### src/rtl/sr_pulse_sequencer.sv
// Drives the active-low S/R inputs of a master-slave SR flip-flop from one-cycle
// set/clear requests, confirms the result on q_fb and enforces a guard gap.
module sr_pulse_sequencer #(
    parameter int PULSE_CYC = 2,
    parameter int TMO_CYC   = 4,
    parameter int GAP_CYC   = 1
) (
    input  logic C,
    input  logic rst_n,
    input  logic set_req,
    input  logic clr_req,
    input  logic q_fb,
    output logic S,
    output logic R,
    output logic busy,
    output logic done,
    output logic err,
    output logic conflict
);

    localparam int MAX_PT = (PULSE_CYC > TMO_CYC) ? PULSE_CYC : TMO_CYC;
    localparam int MAX_C  = (MAX_PT > GAP_CYC) ? MAX_PT : GAP_CYC;
    localparam int CW     = $clog2(MAX_C) + 1;

    typedef enum logic [1:0] {
        ST_IDLE  = 2'd0,
        ST_PULSE = 2'd1,
        ST_CHECK = 2'd2,
        ST_GAP   = 2'd3
    } state_t;

    state_t        state, state_d;
    logic [CW-1:0] cnt, cnt_d;
    logic          tgt, tgt_d;
    logic          s_d, r_d, done_d, err_d, conflict_d;

    // State register; S and R come straight from flops so they cannot glitch.
    always_ff @(posedge C or negedge rst_n) begin
        if (!rst_n) begin
            state    <= ST_IDLE;
            cnt      <= '0;
            tgt      <= 1'b0;
            S        <= 1'b1;
            R        <= 1'b1;
            done     <= 1'b0;
            err      <= 1'b0;
            conflict <= 1'b0;
        end else begin
            state    <= state_d;
            cnt      <= cnt_d;
            tgt      <= tgt_d;
            S        <= s_d;
            R        <= r_d;
            done     <= done_d;
            err      <= err_d;
            conflict <= conflict_d;
        end
    end

    always_comb begin
        state_d = state;
        case (state)
            ST_IDLE:  if (set_req ^ clr_req) state_d = ST_PULSE;
            ST_PULSE: if (cnt == CW'(PULSE_CYC - 1)) state_d = ST_CHECK;
            ST_CHECK: if ((q_fb == tgt) || (cnt == CW'(TMO_CYC - 1))) state_d = ST_GAP;
            ST_GAP:   if (cnt == CW'(GAP_CYC - 1)) state_d = ST_IDLE;
            default:  state_d = ST_IDLE;
        endcase
    end

    // Next values of the registered outputs; only one of S/R can ever be driven low.
    always_comb begin
        s_d        = 1'b1;
        r_d        = 1'b1;
        done_d     = 1'b0;
        err_d      = err;
        conflict_d = 1'b0;
        tgt_d      = tgt;
        cnt_d      = (state_d != state || state == ST_IDLE) ? '0 : cnt + CW'(1);
        case (state)
            ST_IDLE: begin
                if (set_req && !clr_req) begin
                    tgt_d = 1'b1;
                    s_d   = 1'b0;
                    err_d = 1'b0;
                end else if (clr_req && !set_req) begin
                    tgt_d = 1'b0;
                    r_d   = 1'b0;
                    err_d = 1'b0;
                end else if (set_req && clr_req) begin
                    conflict_d = 1'b1;
                end
            end
            ST_PULSE: begin
                if (state_d == ST_PULSE) begin
                    s_d = ~tgt;
                    r_d = tgt;
                end
            end
            ST_CHECK: begin
                if (q_fb == tgt)                      done_d = 1'b1;
                else if (cnt == CW'(TMO_CYC - 1))     err_d  = 1'b1;
            end
            default: ;
        endcase
    end

    assign busy = (state != ST_IDLE);

endmodule

### config.mk
export PLATFORM = ihp-sg13g2
export DESIGN_NAME = sr_pulse_sequencer
export DESIGN_NICKNAME = d
export VERILOG_FILES = /design/src/rtl/sr_pulse_sequencer.sv
export SDC_FILE = /design/constraint.sdc
export NUM_CORES = 1
export LEC_CHECK = 0
export ABC_AREA = 1
export BUFFER_PORTS_ARGS = -buffer_cell sg13g2_buf_2
export CAP_MARGIN = 30
export CORE_AREA = 30 30 93 96
export CTS_BUF_LIST = sg13g2_buf_8
export CTS_CLUSTER_DIAMETER = 150
export DETAILED_ROUTE_END_ITERATION = 10
export DIE_AREA = 0 0 123 126
export GPL_TIMING_DRIVEN = 1
export PLACE_DENSITY = 0.4
export SETUP_SLACK_MARGIN = 0.4
export SKIP_LAST_GASP = 1
export SYNTH_ARGS = -nofsm -noshare
export SYNTH_HDL_FRONTEND = slang
export SYNTH_SLANG_ARGS = --single-unit
### constraint.sdc
create_clock -name C -period 2.56 [get_ports C]
set_clock_uncertainty 0.15 [all_clocks]
set_input_delay 0.128 -clock C [delete_from_list [all_inputs] [get_ports C]]
set_output_delay 0.128 -clock C [all_outputs]
set_load 0.01 [all_outputs]
### ihp-sg13g2_excerpts/config.mk
# Excerpt of ihp-sg13g2/config.mk
# The design's config.mk overrides what is set with ?=.
export DONT_USE_CELLS += \
sg13g2_lgcp_1 \
sg13g2_sighold \
sg13g2_slgcp_1 \
sg13g2_dfrbp_2
export IO_PLACER_V ?= Metal2
export IO_PLACER_H ?= Metal3
export MIN_ROUTING_LAYER    ?= Metal2
export MAX_ROUTING_LAYER    ?= Metal5
### ihp-sg13g2_excerpts/tech.lef
# Excerpt of ihp-sg13g2/lef/sg13g2_tech.lef
LAYER Metal2
  TYPE ROUTING ;
  DIRECTION VERTICAL ;
  PITCH 0.48 ;
  WIDTH 0.20 ;
END Metal2
LAYER Metal3
  TYPE ROUTING ;
  DIRECTION HORIZONTAL ;
  PITCH 0.42 ;
  WIDTH 0.20 ;
END Metal3
LAYER Metal4
  TYPE ROUTING ;
  DIRECTION VERTICAL ;
  PITCH 0.48 ;
  WIDTH 0.20 ;
END Metal4
LAYER Metal5
  TYPE ROUTING ;
  DIRECTION HORIZONTAL ;
  PITCH 0.42 ;
  WIDTH 0.20 ;
END Metal5
# Excerpt of ihp-sg13g2/lef/sg13g2_stdcell.lef
SITE CoreSite
  CLASS CORE ;
  SIZE 0.48 BY 3.78 ;
END CoreSite
### ihp-sg13g2_excerpts/setRC.tcl
# Excerpt of ihp-sg13g2/setRC.tcl
# kohm/um and pF/um, for estimates until the routed wires are extracted.
set_layer_rc -layer Metal2 -resistance 2.53519E-03 -capacitance 1.69121E-04
set_layer_rc -layer Metal3 -resistance 1.54329E-03 -capacitance 1.82832E-04
set_layer_rc -layer Metal4 -resistance 6.31424E-04 -capacitance 1.66454E-04
set_layer_rc -layer Metal5 -resistance 6.84051E-04 -capacitance 8.57431E-05
set_wire_rc -signal -resistance 2.07259E-03 -capacitance 1.73072E-04
set_wire_rc -clock -resistance 2.48603E-03 -capacitance 1.44812E-04
### ihp-sg13g2_excerpts/cells.lib
/* An excerpt, not the whole library; the values are those that the flow read. Cells: for some kinds
   of gate, the type with the most instances after synthesis (run 1). Some cells of the worst setup
   path after layout (run 1) are included. Some of that path's arcs have their delay table, with
   only the index points near the path's slews and loads. Where several tables fit an arc's edges,
   the slowest sets its delay; tables that set no delay on this path are left out. Everything else
   is left out. */
/* ihp-sg13g2/lib/sg13g2_stdcell_typ_1p20V_25C.lib */
library (sg13g2_stdcell_typ_1p20V_25C) {
  delay_model : table_lookup;
  capacitive_load_unit (1,pf);
  leakage_power_unit : "1pW";
  time_unit : "1ns";
  voltage_unit : "1V";
  nom_temperature : 25;
  nom_voltage : 1.2;
  operating_conditions (sg13g2_stdcell_typ_1p20V_25C) {
    process : 1;
    temperature : 25;
    voltage : 1.2;
  }
  lu_table_template (TIMING_DELAY_7x7ds1) {
    variable_1 : input_net_transition;
    variable_2 : total_output_net_capacitance;
  }
  cell (sg13g2_dfrbpq_1) {
    area : 48.9888;
    cell_leakage_power : 510.516;
    pin (Q) {
      direction : "output";
      function : "IQ";
      timing () {
        related_pin : "CLK";
        timing_sense : non_unate;
        timing_type : rising_edge;
        cell_fall (TIMING_DELAY_7x7ds1) {
          index_1 ("0.0186, 0.0966");
          index_2 ("0.001, 0.0234");
          values ( \
            "0.154285, 0.209118", \
            "0.191894, 0.246853" \
          );
        }
      }
    }
    pin (CLK) {
      direction : "input";
      capacitance : 0.00276968;
    }
    pin (D) {
      direction : "input";
      capacitance : 0.00141962;
    }
    pin (RESET_B) {
      direction : "input";
      capacitance : 0.00508666;
    }
    ff (IQ,IQN) {
      clear : "RESET_B'";
      clocked_on : "CLK";
      next_state : "D";
    }
  }
  cell (sg13g2_inv_1) {
    area : 5.4432;
    cell_leakage_power : 63.0032;
    pin (Y) {
      direction : "output";
      function : "!(A)";
    }
    pin (A) {
      direction : "input";
      capacitance : 0.00286745;
    }
  }
  cell (sg13g2_nand2_1) {
    area : 7.2576;
    cell_leakage_power : 81.2456;
    pin (Y) {
      direction : "output";
      function : "!(A*B)";
    }
    pin (A) {
      direction : "input";
      capacitance : 0.00288593;
    }
    pin (B) {
      direction : "input";
      capacitance : 0.00297812;
    }
  }
  cell (sg13g2_nand2_2) {
    area : 10.8864;
    pin (Y) {
      direction : "output";
      function : "!(A*B)";
      timing () {
        related_pin : "B";
        timing_sense : negative_unate;
        timing_type : combinational;
        cell_fall (TIMING_DELAY_7x7ds1) {
          index_1 ("0.0186, 0.0966, 0.174");
          index_2 ("0.001, 0.0468");
          values ( \
            "0.0335398, 0.133185", \
            "0.0573555, 0.170153", \
            "0.0707263, 0.201703" \
          );
        }
      }
    }
    pin (A) {
      direction : "input";
      capacitance : 0.00559162;
    }
    pin (B) {
      direction : "input";
      capacitance : 0.00571313;
    }
  }
  cell (sg13g2_nor2_1) {
    area : 7.2576;
    pin (Y) {
      direction : "output";
      function : "!(A+B)";
      timing () {
        related_pin : "B";
        timing_sense : negative_unate;
        timing_type : combinational;
        cell_rise (TIMING_DELAY_7x7ds1) {
          index_1 ("0.0186, 0.0966, 0.174");
          index_2 ("0.001, 0.0234");
          values ( \
            "0.0354437, 0.167884", \
            "0.0583183, 0.203188", \
            "0.0706742, 0.236449" \
          );
        }
      }
    }
    pin (A) {
      direction : "input";
      capacitance : 0.00304068;
    }
    pin (B) {
      direction : "input";
      capacitance : 0.00291906;
    }
  }
  cell (sg13g2_o21ai_1) {
    area : 9.072;
    pin (Y) {
      direction : "output";
      function : "!((A1+A2)*B1)";
      timing () {
        related_pin : "A2";
        timing_sense : negative_unate;
        timing_type : combinational;
        cell_rise (TIMING_DELAY_7x7ds1) {
          index_1 ("0.0186, 0.0966, 0.174");
          index_2 ("0.001, 0.0234, 0.039");
          values ( \
            "0.0584838, 0.216364, 0.323736", \
            "0.0878974, 0.251992, 0.359716", \
            "0.108542, 0.286795, 0.394957" \
          );
        }
      }
    }
    pin (A1) {
      direction : "input";
      capacitance : 0.00337155;
    }
    pin (A2) {
      direction : "input";
      capacitance : 0.0033406;
    }
    pin (B1) {
      direction : "input";
      capacitance : 0.00320963;
    }
  }
  cell (sg13g2_xnor2_1) {
    area : 14.5152;
    pin (Y) {
      direction : "output";
      function : "!(A^B)";
      timing () {
        related_pin : "B";
        timing_sense : positive_unate;
        timing_type : combinational;
        when : "A";
        cell_fall (TIMING_DELAY_7x7ds1) {
          index_1 ("0.0186, 0.0966, 0.174");
          index_2 ("0.001, 0.0234, 0.039");
          values ( \
            "0.0719399, 0.16319, 0.226812", \
            "0.103958, 0.197621, 0.261463", \
            "0.124748, 0.219568, 0.283388" \
          );
        }
      }
    }
    pin (A) {
      direction : "input";
      capacitance : 0.00562179;
    }
    pin (B) {
      direction : "input";
      capacitance : 0.00508831;
    }
  }
}
== Word level (Yosys, flattened, before mapping) ==
Index checks and enable logic that the tools add are counted.
Storage, ports and cells
  word-level logic and storage cells: 61
  output and inout port bits: 6
  register bits: 11
Cells by class
  add/sub/neg operators: 1
  mux-type cells: 25
  eq/ne operators: 11
  bitwise logic cells: 2
  reductions and logical operators: 14
Operator list (count)
  1-bit 2-to-1 mux: 16
  2-bit 2-to-1 mux: 4
  2-bit case mux with 4 select lines: 1
  1-bit case mux with 2 select lines: 3
  2-bit nonzero test: 3
  2-bit by 1-bit equality test with 1-bit output, second input constant: 2
  2-bit equality test, second input constant: 2
  2-bit inequality test, second input constant: 2
  4-bit AND reduction: 1
  3-bit by 1-bit adder with 3-bit output, second input constant: 1
  3-bit by 1-bit equality test with 1-bit output, second input constant: 1
  3-bit by 2-bit equality test with 1-bit output, second input constant: 1
  1-bit logical AND: 3
  3-bit zero test: 1
  3-bit 2-to-1 mux: 1
  3-bit by 1-bit inequality test with 1-bit output, second input constant: 1
  1-bit zero test: 2
  2-bit zero test: 1
  1-bit logical OR: 2
  2-bit inequality test: 1
  2-bit AND reduction: 1
  1-bit equality test: 1
  1-bit inverter: 1
  1-bit bitwise XOR: 1

== Depth between registers and ports, before layout ==
Gate-level depths: netlist (run 1).
  depth in word-level cells: 7
  mapped depth: 8
  depth with buffers taken out: 8

== Least setup slack after synthesis (run 1) ==
Ideal clock, no wire load.
  kind: register to register
  start: reg tgt
  end: reg cnt[0]
  path buffers: 0
  data required time: 2.289 ns
  arrival time: 0.553 ns
  stages on the path, launching flop included: 5
  path slack: 1.736 ns
  cell sequence: dfrbpq_1 xnor2_1 o21ai_1 nand2_2 nor2_1
On the way
  longest elaborated chain between the ends: 7
RTL lines
  start: declaration: RTL line 34  | logic tgt, tgt_d;
  start signal: assignment: RTL line 51  | tgt <= tgt_d;
  1-bit equality test: RTL line 65  | ST_CHECK: if ((q_fb == tgt) || (cnt == CW'(TMO_CYC - 1))) state_d = ST_GAP;
  1-bit logical OR: RTL line 65
  2-bit 2-to-1 mux: RTL line 65
  2-bit case mux with 4 select lines: RTL line 62  | case (state)
  2-bit inequality test: RTL line 79  | cnt_d = (state_d != state || state == ST_IDLE) ? '0 : cnt + CW'(1);
  1-bit logical OR: RTL line 79
  3-bit 2-to-1 mux: RTL line 79
  via cnt_d[0]: RTL line 33  | logic [CW-1:0] cnt, cnt_d;
  end signal: assignment: RTL line 50  | cnt <= cnt_d;
  end: declaration: RTL line 33
The timed path passes the listed nets, and every way through them passes these cells.
A chain may end at the register's enable or synchronous reset.

== Worst setup path after layout (run 1) ==
  start: reg tgt
  end: reg cnt[2]
The elaborated chain is that of the path after synthesis.

== Cells and area after synthesis (run 1), for the excerpt's cell types ==
Instances and area
  dfrbpq_1: count 11, area 538.9 um^2
  nand2_1: count 10, area 72.6 um^2
  inv_1: count 9, area 49.0 um^2
  nor2_1: count 8, area 58.1 um^2
  o21ai_1: count 4, area 36.3 um^2
  nand2_2: count 3, area 32.7 um^2
  xnor2_1: count 2, area 29.0 um^2
  other types (8): count 16, area 161.5 um^2
  total: count 63, area 978.0 um^2

== Cell delays on the worst setup path of the routed design (run 1) ==
With extracted wires. A load is pins plus wire; the timer also models wire resistance, so a delay can differ from the table's value at that load.
Start of the path
  kind: register to register
  launch clock arrival: 0.1235 ns
Arc by arc
  dfrbpq_1: arc CLK to Q, edge in and out rise to fall, input wire delay 0.0000 ns, slew at the input 0.0263 ns, load capacitance 0.0148 pF, cell delay 0.1917 ns
  xnor2_1: arc B to Y, edge in and out fall to fall, input wire delay 0.0002 ns, slew at the input 0.0535 ns, load capacitance 0.0152 pF, cell delay 0.1446 ns
  o21ai_1: arc A2 to Y, edge in and out fall to rise, input wire delay 0.0002 ns, slew at the input 0.1040 ns, load capacitance 0.0139 pF, cell delay 0.1851 ns
  nand2_2: arc B to Y, edge in and out rise to fall, input wire delay 0.0002 ns, slew at the input 0.1719 ns, load capacitance 0.0120 pF, cell delay 0.1017 ns
  nor2_1: arc B to Y, edge in and out fall to rise, input wire delay 0.0001 ns, slew at the input 0.0620 ns, load capacitance 0.0024 pF, cell delay 0.0566 ns
End of the path
  arrival time: 0.8038 ns
  data required time: 2.4131 ns
  path slack: 1.6093 ns

==> impl_metrics.toml, run 1 <==
[outcome]
status = "finished clean"

[drt]
drtAntennaViolNets = 0
wl_um = 1670
drt_iter0_markers = 18
wl_metal3_um = 729
num_vias = 400
wl_per_cell_um = 21.4
dr_wl_metal4_um = 18
dr.pass1.iters = 4
drc = 0
wirelength_metal2_um = 924
viasPerCell = 5.13

[sta]
setup_viol = 0
period_minus_slack_ns = 0.951
fin_crit_sh = 0.371
worstMarginPinSlew_ns = 0.237
finalSetupTns_ns = 0
slew_headroom = 0.905
drv_fanout = 0
hold_violations = 0
fmax_mhz = 1050
drv_slew = 0
grt_setup_unrepaired = "false"

[critical_path]
crit_path_end_kind = "register"
rrSetupSlack_ns = 1.61
r2r_cells = 4
path_depth = 4
reg2reg_from = "tgt$_DFFE_PN0P_"
r2r_end = "cnt[2]$_DFF_PN0_"
critPathCapture = "cnt[2]$_DFF_PN0_"
critPathLaunch = "tgt$_DFFE_PN0P_"
critPathKind = "reg2reg"
cp_num_buf_inv = 0
cp.required_ns = 2.41
crit_arrival_ns = 0.80
slowest_stage = "dfrbpq_1"
cp_max_fo = 3
start_kind = "register"
cp_top_family = "flip-flops"
crit_chain = "xnor2_1 > o21ai_1 > nand2_2 > nor2_1"
max_stage_delay_ns = 0.19

[die]
num_rows = 17
taps = 0
pin_count = 11
die_area_um2 = 15500
die_y_um = 126
dieWidth_um = 123
coreArea_um2 = 4010
initial_core_util = 0.244

[power_and_ir_drop]
p_seq_frac = 0.525
swShare = 0.259
power_frac_comb = 0.278
p_int_w = 0.000485
peakVddDrop_mv = 2.16
clkPwrFrac = 0.197
p_leak_nw = 182
powerDensity_nw_per_um2 = 569
switching_power_w = 0.000170

[finish]
seq_area_um2 = 539
final_nets = 84
syn_to_final_growth_pct = 17.8
antennaDiodeCount = 0
final_core_util = 0.287
drive_gt1_frac = 0.244
multiInputGateArea_um2 = 390
nFillCells = 285

[place]
gp_congestion = 0.474
hpwl_um = 1360
port_buffers = 10

[clock_network]
cts_made_buffers = 3
clockBufferDepth = 2
clk_latency_ns = 0.12
cts.reportedPaths.clkPinSlew_ns = 0.03
cts_max_level = 1
ctsResizeCount = 0
clock-sinks = 11
cts_hold_buffers = 0
cts_tree = "done"
cts-root-buf = "buf_8"
cts_setup_buffers = 0

[synthesis]
ys_types = 15
synth_fp_nets = 68
synth.avg_cell_area_um2 = 15.5
syn_area_um2 = 978
synth_cells = 63
ys_ff_latch = 11
yosys_warnings = 1
synth.yosys.seq_area_share = 0.551

[grt]
antenna_found_initial = 0
grt_pass1_vias = 411
grtUsageTotal = 0.0164
gr-total-overflow = 0
use_metal3 = 0.0261
grt_max_degree = 9
grt_pass1_wl_um = 2740
metal4_usage = 0
use_metal2 = 0.0415
grt-busiest-layer = "Metal2"

[worst_hold_path]
hp-class = "in2reg"

[flow_run]
maxCapViolations = 0
-- worst min-delay path by stage --
stage | startpoint | to | slack [ns] | depth (start not counted)
after detailed placement | err$_DFFE_PN0P_ | err$_DFFE_PN0P_ | 0.13 | 2
after global routing | clr_req | conflict$_DFF_PN0_ | 0.02 | 2
after CTS | clr_req | conflict$_DFF_PN0_ | 0.01 | 2
after global placement | err$_DFFE_PN0P_ | err$_DFFE_PN0P_ | 0.13 | 2
final | clr_req | conflict$_DFF_PN0_ | 0.02 | 2
after floorplan | clr_req | conflict$_DFF_PN0_ | 0.07 | 1
-- through the flow --
stage	total power, W	hold WS [ns]	area [um2]	worst slack [ns]	cells
2_1_floorplan	0.000473	0.0735	978	1.74	63
3_3_place_gp	0.000536	0.129	1080	1.56	74
3_5_place_dp	0.000531	0.132	1080	1.61	74
4_1_cts	0.000665	0.0130	1150	1.60	78
5_1_grt	0.000699	0.0160	1150	1.53	78
6_report	0.000655	0.0193	1150	1.61	78
-- area by class of cell --
| class | instances | area share |
|---|---|---|
| Clock buffer | 3 | 0.0614 |
| Clock inverter | 1 | 0.00472 |
| Inverter | 9 | 0.0425 |
| Multi-Input combinational cell | 43 | 0.339 |
| Sequential cell | 11 | 0.468 |
| Timing Repair Buffer | 11 | 0.0850 |
-- cell families after synthesis --
group	share of synthesized area
AND/OR/NAND/NOR	0.323
flip-flops	0.551
AO/OA/AOI/OAI	0.0464
XOR/XNOR	0.0297
buffers and inverters	0.0501
-- power groups by stage --
stage	logic, W	registers, W	clock network, W
floorplan	0.000130	0.000344	0
global placement	0.000189	0.000346	0
detailed placement	0.000183	0.000348	0
CTS	0.000185	0.000345	0.000135
global route	0.000207	0.000350	0.000142
finish	0.000182	0.000344	0.000129
-- cell usage after synthesis --
library cell  number  share of area
dfrbpq_1          11           0.55
nor2b_1            1         0.0093
nand2_2            3          0.033
inv_1              9          0.050
and3_1             1          0.013
and2_1             1         0.0093
nor2_1             8          0.059
o21ai_1            4          0.037
nand3_1            4          0.037
xnor2_1            2          0.030
nand3b_1           2          0.026
a21oi_1            1         0.0093
nand2b_1           3          0.028
nor2_2             3          0.033
nand2_1           10          0.074
-- cell usage in the layout, fill, tap and decap left out --
| master | count |
|---|---|
| and2_1 | 1 |
| o21ai_1 | 4 |
| nor2_2 | 3 |
| buf_1 | 1 |
| buf_2 | 10 |
| nor2_1 | 8 |
| dfrbpq_1 | 11 |
| and3_1 | 1 |
| a21oi_1 | 1 |
| inv_1 | 10 |
| nand2_2 | 3 |
| nand2b_1 | 3 |
| nand3_1 | 4 |
| buf_8 | 3 |
| xnor2_1 | 2 |
| nand3b_1 | 2 |
| nor2b_1 | 1 |
| nand2_1 | 10 |
-- state kept, by name (all words and copies together), names as in the netlist --
signal,flops
cnt,3
state,2
R,1
S,1
conflict,1
done,1
err,1
tgt,1
-- per-layer routing --
metal / up-vias / share of wire
Metal5: - / 0
Metal4: 0 / 0.011
Metal3: 4 / 0.44
Metal2: 163 / 0.55
Metal1: 233 / -
-- worst register-to-register path, delay by kind of cell (launching register included) --
family	cells	stage delay, ns
xor+xnor	1	0.14
simple gates	2	0.16
compound gates	1	0.19
flops	1	0.19
No activity file was read; power rests on OpenSTA's default activity.
==> run 2: changes to the inputs <==
- PLACE_DENSITY: 0.4 -> 0.42
- clock period: 2.56 -> 0.8 ns (I/O delays scaled with it)
==> impl_metrics.toml, run 2 (synthesis gave the netlist of run 1 again) <==
[sta]
fmax_mhz = 1120
hold_violations = 5
setup_viol = 10
fin_crit_sh = 1.12
hold_ws_ns = -0.0709
slew_headroom = 0.944
drv_fanout = 0
grt_setup_unrepaired = "true"
period_minus_slack_ns = 0.896
layout_setup_ws_ns = -0.0964
worstMarginPinSlew_ns = 0.140
drv_slew = 0

[critical_path]
crit_arrival_ns = 0.76
cp_num_buf_inv = 2
r2r_end = "err$_DFFE_PN0P_"
start_kind = "register"
crit_path_end_kind = "register"
r2r_cells = 6
slowest_stage = "dfrbpq_1"
max_stage_delay_ns = 0.20
reg2reg_from = "cnt[1]$_DFF_PN0_"
crit_chain = "nand2_2 > nor2_2 > buf_1 > buf_1 > nand3_1 > nand2_1"
cp.required_ns = 0.66
crit_path_frequent_cell = "buf_1"
critPathKind = "reg2reg"
rrSetupSlack_ns = -0.1
cp_max_fo = 3
cp_top_family = "simple AND/OR/NAND/NOR gates"

[finish]
mostFrequentLayoutCells = "buf_1, nand2_1, buf_2"
largest_register_ffs = 3
regMostFlops = "cnt"
nFillCells = 278
largestRegisters = "cnt (3), state (2)"
drive_gt1_frac = 0.356
final_nets = 107
mostFrequentLayoutCell = "buf_1"
syn_to_final_growth_pct = 45.1
antennaDiodeCount = 0
layoutNonFillerInstCount = 101
final_core_util = 0.354

[flow_run]
maxCapViolations = 0

[drt]
dr.pass1.iters = 4
num_vias = 498
viasPerCell = 4.93
drtAntennaViolNets = 0
wl_per_cell_um = 18.7
drt_iter0_markers = 28
wl_um = 1890
drc = 0

[power_and_ir_drop]
p_leak_nw = 167
swShare = 0.269
clkPwrFrac = 0.169
peakVddDrop_mv = 8.74
power_frac_comb = 0.375
p_int_w = 0.00181
switching_power_w = 0.000667
p_seq_frac = 0.455
powerDensity_nw_per_um2 = 1750
p_total_w = 0.00248

[place]
port_buffers = 10
dp.cells = 91
gp_congestion = 0.474
hpwl_um = 1500

[outcome]
violations = "negative hold slack, negative setup slack"
status = "complete, but fails checks"

[worst_hold_path]
min_path_cells = 2
hp-class = "in2reg"
min_from = "clr_req"
holdPathEnd = "conflict$_DFF_PN0_"

[clock_network]
cts_tree = "done"
cts_max_level = 1
cts-root-buf = "buf_8"
clock-sinks = 11
cts.reportedPaths.clkPinSlew_ns = 0.03
clockBufferDepth = 2
cts_made_buffers = 3
clk_latency_ns = 0.13

[die]
die_area_um2 = 15500
die_y_um = 126
pin_count = 11
num_rows = 17
taps = 0
dieWidth_um = 123
coreArea_um2 = 4010
initial_core_util = 0.244

[grt]
gr-total-overflow = 0
grt_max_degree = 8
grt_pass1_wl_um = 3040
grt_pass1_vias = 514
antenna_found_initial = 0
grtUsageTotal = 0.0179
run 2: final cells by class:
cell class	instances	area, um2	share of cell area
clock buffers	3	70.8	0.0499
clock inverters	1	5.44	0.00384
inverters	9	58.1	0.0409
multi-input cells	43	401	0.283
flip-flops and latches	11	550	0.387
repair buffers	34	334	0.235
run 2: power by group through the flow:
stage / registers [W] / logic (W) / clock network, W
detailed placement: 0.00113 / 0.000748 / 0
global placement: 0.00112 / 0.000747 / 0
CTS: 0.00112 / 0.000838 / 0.000428
floorplan: 0.00112 / 0.000427 / 0
finish: 0.00113 / 0.000930 / 0.000419
global route: 0.00114 / 0.00105 / 0.000448
run 2: what timing repair did:
action / CTS / global route
resized for setup: 7 / 6
pin swaps: 8 / 6
setup buffers: 2 / 4
endpoints found under the hold margin: 5 / 5
setup endpoints to repair: 24 / 17
run 2: routing by layer:
layer	vias up	wire length, um	track usage
Metal4	0	12	0
Metal1	282	-	-
Metal3	7	763	0.0268
Metal5	-	0	0
Metal2	209	1120	0.0475
run 2: worst max path at each step:
stage | start | end | cells after the start
2_1_floorplan | tgt$_DFFE_PN0P_ | cnt[1]$_DFF_PN0_ | 4
3_3_place_gp | cnt[1]$_DFF_PN0_ | cnt[2]$_DFF_PN0_ | 6
3_5_place_dp | cnt[1]$_DFF_PN0_ | cnt[2]$_DFF_PN0_ | 6
4_1_cts | tgt$_DFFE_PN0P_ | cnt[2]$_DFF_PN0_ | 4
5_1_grt | tgt$_DFFE_PN0P_ | cnt[0]$_DFF_PN0_ | 4
6_report | cnt[1]$_DFF_PN0_ | err$_DFFE_PN0P_ | 6
run 2: metrics by stage:
step	cell area [um2]	TNS, ns	hold slack [ns]	setup WS, ns
after global placement	1220	-0.584	0.0580	-0.104
after floorplan	992	-0.101	-0.0145	-0.0224
after global routing	1420	-1.21	-0.0670	-0.163
after CTS	1350	-0.482	-0.0758	-0.0702
after detailed placement	1220	-0.519	0.0582	-0.0890
final	1420	-0.616	-0.0709	-0.0964
==> run 3: changes to the inputs <==
- CTS_BUF_LIST: sg13g2_buf_8 -> unset
- PLACE_DENSITY: 0.42 -> 0.4
- clock period: 0.8 -> 0.97 ns (I/O delays scaled with it)
==> impl_metrics.toml, run 3 (synthesis gave the netlist of run 1 again) <==
[die]
taps = 0
initial_core_util = 0.244
die_area_um2 = 15500
pin_count = 11
num_rows = 17
coreArea_um2 = 4010
die_y_um = 126
dieWidth_um = 123

[grt]
grt_max_degree = 8
metal4_usage = 0
grt-busiest-layer = "Metal2"
use_metal2 = 0.0439
grt_pass1_vias = 481
antenna_found_initial = 0
use_metal3 = 0.0281
gr-total-overflow = 0
grt_pass1_wl_um = 2900
grtUsageTotal = 0.0175

[outcome]
status = "complete, but fails checks"
violations = "negative hold slack"

[critical_path]
crit_path_frequent_cell = "nand2_2"
crit_chain = "inv_4 > nand3b_1 > nand2_2 > nand3_1 > nand2_2 > nor2_1"
cp_max_fo = 3
cp.required_ns = 0.88
critPathKind = "reg2reg"
slowest_stage = "dfrbpq_2"
cp_top_family = "simple AND/OR/NAND/NOR gates"
reg2reg_from = "cnt[2]$_DFF_PN0_"
crit_arrival_ns = 0.83
cp_num_buf_inv = 1
crit_path_end_kind = "register"
critPathLaunch = "cnt[2]$_DFF_PN0_"
start_kind = "register"
max_stage_delay_ns = 0.21

[clock_network]
clockBufferDepth = 2
clk_latency_ns = 0.17
cts_tree = "done"
cts_made_buffers = 3
cts-root-buf = "buf_2"
clock-sinks = 11
cts.reportedPaths.clkPinSlew_ns = 0.07
cts_max_level = 1

[place]
port_buffers = 10
gp_congestion = 0.475
hpwl_um = 1330
dp.cells = 74
place_ws_ns = 0.0181

[power_and_ir_drop]
p_total_w = 0.00172
p_leak_nw = 176
powerDensity_nw_per_um2 = 1380
peakVddDrop_mv = 11.3

[drt]
viasPerCell = 5.21
wl_metal3_um = 799
num_vias = 474
dr_wl_metal4_um = 20
wirelength_metal2_um = 1060
drt_iter0_markers = 20
drtAntennaViolNets = 0
wl_um = 1880
dr.pass1.iters = 4
drc = 0
wl_per_cell_um = 20.6

[finish]
layoutNonFillerInstCount = 91
largestRegisters = "cnt (3), state (2)"
syn_to_final_growth_pct = 27.3
drive_gt1_frac = 0.363
mostFrequentLayoutCells = "buf_2, buf_1, nand2_1"
nFillCells = 281
regMostFlops = "cnt"
final_nets = 97
largest_register_ffs = 3
seq_area_um2 = 550
antennaDiodeCount = 0
final_core_util = 0.310
multiInputGateArea_um2 = 405

[sta]
drv_fanout = 0
period_minus_slack_ns = 0.916
grt_setup_unrepaired = "true"
setup_viol = 0
hold_ws_ns = -0.108
fmax_mhz = 1090
slew_headroom = 0.944
fin_crit_sh = 0.944
drv_slew = 0
layout_setup_ws_ns = 0.0541
worstMarginPinSlew_ns = 0.140
finalSetupTns_ns = 0
hold_violations = 8

[flow_run]
maxCapViolations = 0

[worst_hold_path]
min_from = "clr_req"
hp-class = "in2reg"
run 3: area by class of cell:
| cell class | count | area share |
|---|---|---|
| clock buffers | 3 | 0.0219 |
| clock inverters | 1 | 0.00437 |
| inverters | 9 | 0.0466 |
| multi-input cells | 43 | 0.325 |
| flip-flops and latches | 11 | 0.442 |
| repair buffers | 24 | 0.160 |
run 3: worst paths after layout:
path                                 endpoint  slack [ns]  cells past startpoint
max in group asynchronous  conflict$_DFF_PN0_        0.49                      2
max reg2reg                  cnt[0]$_DFF_PN0_        0.05                      6
min in group asynchronous    cnt[1]$_DFF_PN0_       -0.03                      1
min                        conflict$_DFF_PN0_       -0.11                      2
max                          cnt[0]$_DFF_PN0_        0.05                      6
min reg2reg                  cnt[0]$_DFF_PN0_        0.14                      1
run 3: worst reg2reg max path, stage delays in order, from the launching register on:
cell      delay (ns)
dfrbpq_2        0.21
inv_4           0.03
nand3b_1        0.14
nand2_2         0.07
nand3_1         0.10
nand2_2         0.08
nor2_1          0.04
run 3: per-stage QoR:
step / cell area (um2) / hold slack, ns
floorplan: 991 / -0.00597
global placement: 1090 / 0.0690
detailed placement: 1090 / 0.0702
CTS: 1220 / -0.115
global route: 1240 / -0.125
finish: 1240 / -0.108
run 3: timing repair:
item | 4_1_cts | 5_1_grt
endpoints found under the setup margin | 17 | 17
pin swaps | 9 | 0
setup buffers | 11 | 2
endpoints found under the hold margin | 8 | 8
resized for setup | 4 | 3
run 3: metal layers:
layer / share of wire / vias to the layer above
Metal5: 0 / -
Metal4: 0.011 / 0
Metal3: 0.43 / 8
Metal2: 0.56 / 207
Metal1: - / 259
run 3: power by group:
group / internal [W] / switching, W
clock: 0.0000650 / 0.0000957
sequential: 0.000852 / 0.0000748
combinational: 0.000301 / 0.000332
total: 0.00122 / 0.000502
